==> src/rtl/rvx_core_load_unit_pkg.sv <==
// Shared load-unit definitions: RV32 load funct3 codes, FSM state encoding and
// the alignment rule used when misaligned loads trap.
package rvx_core_load_unit_pkg;

  localparam logic [2:0] RISCV_FUNCT3_LB  = 3'b000;
  localparam logic [2:0] RISCV_FUNCT3_LH  = 3'b001;
  localparam logic [2:0] RISCV_FUNCT3_LW  = 3'b010;
  localparam logic [2:0] RISCV_FUNCT3_LBU = 3'b100;
  localparam logic [2:0] RISCV_FUNCT3_LHU = 3'b101;

  typedef enum logic [1:0] {
    LS_IDLE      = 2'd0,
    LS_WAIT_RESP = 2'd1,
    LS_DRAIN     = 2'd2
  } load_state_e;

  // Undefined funct3 codes are treated as word accesses.
  function automatic logic load_is_misaligned(input logic [2:0] funct3,
                                              input logic [1:0] offset);
    logic mis;
    case (funct3)
      RISCV_FUNCT3_LB, RISCV_FUNCT3_LBU: mis = 1'b0;
      RISCV_FUNCT3_LH, RISCV_FUNCT3_LHU: mis = offset[0];
      default:                           mis = (offset != 2'd0);
    endcase
    return mis;
  endfunction

endpackage

==> src/rtl/rvx_core_load_aligner.sv <==
// Combinational load formatter: picks the addressed byte/halfword out of the
// word-aligned read word and sign- or zero-extends it per funct3.
module rvx_core_load_aligner
  import rvx_core_load_unit_pkg::*;
(
  input  logic [2:0]  funct3,
  input  logic [1:0]  offset,
  input  logic [31:0] read_data,
  output logic [31:0] aligned_data
);

  logic [7:0]  byte_sel;
  logic [15:0] half_sel;

  always_comb begin
    byte_sel = read_data[7:0];
    case (offset)
      2'd0: byte_sel = read_data[7:0];
      2'd1: byte_sel = read_data[15:8];
      2'd2: byte_sel = read_data[23:16];
      2'd3: byte_sel = read_data[31:24];
      default: byte_sel = read_data[7:0];
    endcase
  end

  // Halfwords ignore offset[0]; misaligned halfwords are truncated down.
  assign half_sel = offset[1] ? read_data[31:16] : read_data[15:0];

  always_comb begin
    aligned_data = read_data;
    case (funct3)
      RISCV_FUNCT3_LB:  aligned_data = {{24{byte_sel[7]}}, byte_sel};
      RISCV_FUNCT3_LBU: aligned_data = {24'd0, byte_sel};
      RISCV_FUNCT3_LH:  aligned_data = {{16{half_sel[15]}}, half_sel};
      RISCV_FUNCT3_LHU: aligned_data = {16'd0, half_sel};
      default:          aligned_data = read_data;
    endcase
  end

endmodule

==> src/rtl/rvx_core_load_unit.sv <==
// Data-memory load unit: issues the read for an s1 load, stalls until the
// response, delivers the formatted result registered to s2.
// Optional misaligned-load trap: define RVX_LOAD_MISALIGNED_TRAP_EN.
module rvx_core_load_unit
  import rvx_core_load_unit_pkg::*;
(
  input  logic        clock,
  input  logic        reset,
  input  logic        load_s1,
  input  logic [2:0]  funct3_s1,
  input  logic [1:0]  target_address_adder_1_0_s1,
  input  logic        flush,
  output logic        read_request,
  input  logic        read_request_ready,
  input  logic [31:0] read_data,
  input  logic        read_valid,
  output logic [31:0] load_data_s2,
  output logic        load_valid_s2,
  output logic        stall_load,
  output logic        misaligned_load
);

  load_state_e state_q, state_d;
  logic [2:0]  funct3_q, funct3_d;
  logic [1:0]  offset_q, offset_d;
  logic [31:0] load_data_q, load_data_d;
  logic        load_valid_q, load_valid_d;
  logic        misaligned_q, misaligned_d;
  logic        mis_s1;
  logic [31:0] aligned_data;

`ifdef RVX_LOAD_MISALIGNED_TRAP_EN
  assign mis_s1 = load_is_misaligned(funct3_s1, target_address_adder_1_0_s1);
`else
  assign mis_s1 = 1'b0;
`endif

  rvx_core_load_aligner u_aligner (
    .funct3       (funct3_q),
    .offset       (offset_q),
    .read_data    (read_data),
    .aligned_data (aligned_data)
  );

  always_comb begin
    state_d      = state_q;
    funct3_d     = funct3_q;
    offset_d     = offset_q;
    load_data_d  = load_data_q;
    load_valid_d = 1'b0;
    misaligned_d = 1'b0;
    read_request = 1'b0;
    stall_load   = 1'b0;
    case (state_q)
      LS_IDLE: begin
        read_request = load_s1 & ~flush & ~mis_s1;
        stall_load   = read_request & ~read_request_ready;
        misaligned_d = load_s1 & ~flush & mis_s1;
        if (read_request && read_request_ready) begin
          funct3_d = funct3_s1;
          offset_d = target_address_adder_1_0_s1;
          state_d  = LS_WAIT_RESP;
        end
      end
      LS_WAIT_RESP: begin
        stall_load = 1'b1;
        if (read_valid) begin
          state_d = LS_IDLE;
          if (!flush) begin
            load_data_d  = aligned_data;
            load_valid_d = 1'b1;
          end
        end else if (flush) begin
          state_d = LS_DRAIN;
        end
      end
      LS_DRAIN: begin
        // The killed request's response still owes us a beat; swallow it.
        stall_load = load_s1;
        if (read_valid) state_d = LS_IDLE;
      end
      default: state_d = LS_IDLE;
    endcase
  end

  always_ff @(posedge clock) begin
    if (reset) begin
      state_q      <= LS_IDLE;
      funct3_q     <= 3'd0;
      offset_q     <= 2'd0;
      load_data_q  <= 32'd0;
      load_valid_q <= 1'b0;
      misaligned_q <= 1'b0;
    end else begin
      state_q      <= state_d;
      funct3_q     <= funct3_d;
      offset_q     <= offset_d;
      load_data_q  <= load_data_d;
      load_valid_q <= load_valid_d;
      misaligned_q <= misaligned_d;
    end
  end

  assign load_data_s2    = load_data_q;
  assign load_valid_s2   = load_valid_q;
  assign misaligned_load = misaligned_q;

endmodule
==> config.mk <==
export PLATFORM = asap7
export DESIGN_NAME = rvx_core_load_unit
export DESIGN_NICKNAME = d
export VERILOG_FILES = /design/src/rtl/rvx_core_load_unit_pkg.sv /design/src/rtl/rvx_core_load_aligner.sv /design/src/rtl/rvx_core_load_unit.sv
export SDC_FILE = /design/constraint.sdc
export NUM_CORES = 1
export LEC_CHECK = 0
export BUFFER_PORTS_ARGS = -buffer_cell BUFx2_ASAP7_75t_R
export CAP_MARGIN = 40
export CORE_MARGIN = 2.5
export CORE_UTILIZATION = 58
export CORNER = TC
export CTS_CLUSTER_DIAMETER = 25
export DETAILED_ROUTE_END_ITERATION = 6
export PLACE_DENSITY = 0.87
export REMOVE_ABC_BUFFERS = 1
export SYNTH_ARGS = -nofsm -noshare
export SYNTH_HDL_FRONTEND = slang
export SYNTH_SLANG_ARGS = --single-unit
export TNS_END_PERCENT = 50
==> constraint.sdc <==
# times in ps, capacitances in fF
create_clock -name clock -period 525 [get_ports clock]
set_input_delay 26.25 -clock clock [delete_from_list [all_inputs] [get_ports clock]]
set_output_delay 26.25 -clock clock [all_outputs]
set_load 3 [all_outputs]
# [Word-level counts from Yosys, hierarchy flattened]
# Index checks and enable logic that the tools add are counted.
[classes] n_eq_ne=11 muxes=11 n_bitwise=6 reduce_logical=8
[ops] op="32-bit one-hot mux with 4 select lines" count=1
[ops] op="8-bit one-hot mux with 4 select lines" count=1
[ops] op="16-bit two-way mux" count=1
[ops] op="2-bit two-way mux" count=4
[ops] op="2-bit == test, second input constant" count=3
[ops] op="3-bit == test, second input constant" count=2
[ops] op="2-bit one-hot mux with 3 select lines" count=1
[ops] op="3-bit AND reduction" count=2
[ops] op="2-bit by 1-bit == test with 1-bit output, second input constant" count=2
[ops] op="2-bit zero test" count=2
[ops] op="2-bit != test, second input constant" count=2
[ops] op="1-bit inverter" count=4
[ops] op="3-bit by 1-bit == test with 1-bit output, second input constant" count=1
[ops] op="3-bit zero test" count=1
[ops] op="3-bit != test, second input constant" count=1
[ops] op="1-bit one-hot mux with 3 select lines" count=1
[ops] op="3-bit OR reduction" count=1
[ops] op="1-bit bitwise AND" count=2
[ops] op="1-bit two-way mux" count=2
[ops] op="2-bit AND reduction" count=1
[ops] op="1-bit logical AND" count=1
[word_totals] reg_bits=40 input_bits=43 output_inout_bits=36 elab_cells=41

# [Depth between registers and ports, before layout]
[logic_depth] word_depth=5 ltp_mapped=6 depth_no_buf=4

# [By module]
# A second synthesis with hierarchy kept.
[hier_totals] hier_cells=279 area_unflattened_um2=34.992
[by_module_without_submodules] module="rvx_core_load_unit" n_inst=1 cells_per_inst=186 area_each_um2=24.305 seq_area_each_um2=11.664
[by_module_without_submodules] module="rvx_core_load_aligner" n_inst=1 cells_per_inst=93 area_each_um2=10.687 seq_area_each_um2=0.000

# [Worst setup path before layout]
# No wires, ideal clock.
[synth_path] path_type="register -> register" from="reg state_q[0]" to="reg load_data_q[16], in the netlist load_data_s2[16]" setup_ps=18.0 t_arrival_ps=219.0 required_ps=507.0 slack_ps=288.1 path_stages_with_launch=7 n_path_buf=2 period_less_slack_ps=236.9 cell_sequence="DFFHQNx1 > NOR2x2 > NAND2x1 > BUFx3 > BUFx3 > OA211x2 > OA21x2"
[synth_between] elab_chain_len=2
[synth_rtl] item="start: declaration" line_no="rvx_core_load_unit.sv:23" text="load_state_e state_q, state_d;"
[synth_rtl] item="start signal: assignment" line_no="rvx_core_load_unit.sv:95" text="state_q <= state_d;"
[synth_rtl] item="2-bit by 1-bit == test with 1-bit output" line_no="rvx_core_load_unit.sv:54" text="case (state_q)"
[synth_rtl] item="3-bit AND reduction (no source line)"
[synth_rtl] item="end signal: assignment" line_no="rvx_core_load_unit.sv:98" text="load_data_q <= load_data_d;"
[synth_rtl] item="end: declaration" line_no="rvx_core_load_unit.sv:26" text="logic [31:0] load_data_q, load_data_d;"
# Every way passes these cells.
# A chain may end at the register's enable or synchronous reset.

# [Worst setup path after layout]
[layout_path] from="reg state_q[0]" to="reg load_data_q[30], in the netlist load_data_s2[30]"
# The elaborated chain is that of the path after synthesis.

==> flow_summary.json <==
{
  "dp_hpwl_um": 689.2,
  "min_path_type": "in2reg",
  "clkTransAtPathRegs_ps": 35,
  "core_area_um2": 60.01,
  "area_delta_synth_final_pct": 16.34,
  "synthTopCellsByArea": "DFFHQNx1_ASAP7_75t_R, AO21x1_ASAP7_75t_R, OA211x2_ASAP7_75t_R",
  "synth.largest_area_cell": "DFFHQNx1_ASAP7_75t_R",
  "finalSetupTns_ps": 0,
  "leading_cell_type_by_number_of_instances_after_synthesis": "AO21x1_ASAP7_75t_R",
  "antennaDiodeCount": 0,
  "use_m2_pct": 13.93,
  "syn_avg_cell_area_um2": 0.1177,
  "cts-buffers-inserted": 5,
  "timing.critical_path.from": "state_q[0]",
  "synth_top_area_share_pct": 31.27,
  "final_critical_path_setup_slack_ps": 157.3,
  "core.rowCount": 28,
  "route.detailed.vias_per_inst": 7.587,
  "synthesis.yosys.warnings": 1,
  "simple_gate_portion_of_the_synthesized_area_pct": 8.952,
  "synth_common_cells": "AO21x1_ASAP7_75t_R, INVx1_ASAP7_75t_R, DFFHQNx1_ASAP7_75t_R",
  "gr-max-usage-layer": "M2",
  "postLayoutCellArea_um2": 43.39,
  "totalPowerFinal_uw": 182.5,
  "hold-worst-slack_ps": 7.099,
  "most_used_dff_post_synth": "DFFHQNx1_ASAP7_75t_R",
  "clock.fmax_mhz": 2720,
  "cts.sinks": 40,
  "source_to_sink_clock_delay_at_the_later_pin_of_the_worst_skew_pair_ps": 55,
  "timing_hold_violations_final": 0,
  "dr.pass1.iters": 4,
  "initial_core_utilization_pct": 62.15,
  "m3_usage_pct": 12.82,
  "gr-usage-all-layers_pct": 6.702,
  "critPathRequiredTime_ps": 568,
  "tritoncts": "done",
  "detailedRoute.firstIterationViolations": 185,
  "pre_cts_ws_ps": 162.8,
  "drc_errors": 0,
  "rr_endpoint": "load_data_s2[30]",
  "p_leak_nw": 41.26,
  "outcome": "finished, final reports clean",
  "synth_cell_types": 23,
  "worst_r2r_startpoint": "state_q[0]",
  "reg2reg_depth": 5,
  "total_number_of_nets_in_the_final_design": 422,
  "grt_first_pass_wirelength_um": 1471,
  "dpl_cell_area_um2": 42.18,
  "final_min_period_over_clock_period_pct": 70.03,
  "worstSetupEndpointType": "flop",
  "timing_worst_setup_path_type": "reg2reg",
  "count_of_state_elements_after_synthesis": 40,
  "route.vias.total": 3308,
  "routed_wire_length_per_instance_um": 2.229,
  "synth-xor-area-share_pct": 0,
  "timing.critical_path.fanout_max": 36,
  "clock_tree.root_cell": "BUFx2_ASAP7_75t_R",
  "cp-endpoint": "load_data_s2[30]",
  "grt_remaining_overflow": 0,
  "drive_gt1_share_pct": 45.00,
  "post_synth_fa_ha_maj_area_fraction_pct": 0,
  "clock_path_buffers": 2,
  "grt_max_degree": 40,
  "gpl.final_weighted_congestion": 0.5460,
  "number_of_nets_with_antenna_violations_after_detailed_routing": 0,
  "cts.htree.levels": 2,
  "routed_wl_um": 972,
  "synthesis.instances": 317,
  "slew_headroom_pct": 32.49,
  "critPathMaxStageDelay_ps": 80,
  "groute.layer.m4.usage_pct": 3.408,
  "design.portCount": 79,
  "synth_compound_area_share_pct": 47.65,
  "die_width_um": 13.02,
  "clock-skew-final_ps": 5.502,
  "unrepaired_setup_endpoints_after_global_routing": "no",
  "worst_ir_drop_vdd_mv": 1.226,
  "synth-async-reset-ratio_pct": 0,
  "cts_resized": 0,
  "chipHeight_um": 13.02,
  "crit_slowest_cell": "DFFHQNx1_ASAP7_75t_R",
  "worst-slew-pin-transition_ps": 216.0,
  "synth_comb_area_leader": "compound AO/OA/AOI/OAI gates",
  "design.die.area_um2": 169.5,
  "pwr_density_cell_nw_per_um2": 4206,
  "vias_in_the_first_global_route": 2885,
  "final_max_slew_viol_count": 0,
  "worst_r2r_setup_slack_ps": 157,
  "final.min_clock_period_ps": 367.7,
  "synth_sequential_area_ratio_pct": 31.27,
  "place.port_buffers": 77,
  "timing.final.setup_violations": 0,
  "max-cap-violations": 0,
  "worstSetupStartpointType": "flop",
  "critPathArrivalTime_ps": 410,
  "synthesis.area_um2": 37.30,
  "crit_chain": "NOR2x2, NAND2x1, BUFx3, OA211x2, OA21x2"
}
## worst min-delay path by stage
stage	from	end	slack, ps	cells past startpoint
finish	read_valid	state_q[1]	7	4
global route	read_valid	state_q[1]	6	4
CTS	read_valid	state_q[1]	6	4
detailed placement	reset	state_q[0]	41	2
global placement	reset	state_q[0]	40	2
floorplan	reset	state_q[0]	22	1
## cells by family (layout without fill, tap and decap cells)
group,after synthesis,count (layout)
simple gates,36,36
buf+inv,76,139
compound gates,164,164
flops,40,40
other cells,1,1
## layout by cell type, fill, tap and decap left out
cell,netlist,layout
BUFx2_ASAP7_75t_R,26,92
AO31x2_ASAP7_75t_R,1,1
OR3x1_ASAP7_75t_R,1,1
AND2x4_ASAP7_75t_R,1,1
AO221x1_ASAP7_75t_R,25,25
BUFx3_ASAP7_75t_R,4,2
DFFHQNx1_ASAP7_75t_R,40,40
INVx2_ASAP7_75t_R,1,1
NAND2x1_ASAP7_75t_R,6,6
AO22x2_ASAP7_75t_R,1,1
AND2x2_ASAP7_75t_R,17,17
AO21x1_ASAP7_75t_R,74,74
AOI211x1_ASAP7_75t_R,1,1
OA211x2_ASAP7_75t_R,37,37
OR5x1_ASAP7_75t_R,1,1
TIELOx1_ASAP7_75t_R,1,1
INVx1_ASAP7_75t_R,43,43
NOR2x2_ASAP7_75t_R,1,1
AND3x1_ASAP7_75t_R,6,6
AO22x1_ASAP7_75t_R,8,8
OA21x2_ASAP7_75t_R,17,17
AND4x1_ASAP7_75t_R,3,3
BUFx4f_ASAP7_75t_R,0,1
## report_power, final
group	leakage [nW]	internal (mW)	switching, mW
Sequential	8.79	0.0920	0.00252
Combinational	31.9	0.0200	0.0217
Clock	0.614	0.0169	0.0293
## critical path: cells and delay by family, from the launching register on
family	cells	cell delay, ps
simple gates	2	138
flops	1	80
compound gates	2	66
buf+inv	1	61
## routing by layer
metal / vias to the layer above / routed length, µm
M1: 1274 / -
M2: 1683 / 324
M3: 305 / 444
M4: 46 / 150
M5: 0 / 52
M6: 0 / 0
M7: - / 0
## what timing repair did
item / 4_1_cts / 5_1_grt
setup buffers: 0 / 0
endpoints found under the hold margin: 7 / 0
setup endpoints to repair: 0 / 0
hold buffers: 8 / 0
## state kept, by name, indices dropped and copies added (netlist names)
register	flops
offset_q	2
state_q	2
funct3_q	3
load_data_s2	32
load_valid_s2	1
## area by class of cell
| cell class | count | area, µm² |
|---|---|---|
| Fill cell | 359 | 16.62 |
| Tap cell | 56 | 1.633 |
| Inverter | 44 | 1.939 |
| Clock buffer | 8 | 0.6269 |
| Sequential cell | 40 | 11.66 |
| Multi-Input combinational cell | 200 | 21.11 |
| Tie cell | 1 | 0.04374 |
| Timing Repair Buffer | 87 | 6.371 |
## through the flow
stage / utilization [%] / std cells
floorplan: - / 285
global route: 72.30 / 436
global placement: 70.29 / 420
detailed placement: 70.29 / 420
CTS: 72.30 / 436
finish: 72.30 / 436
Note: power is estimated with default switching activity, not from simulation.
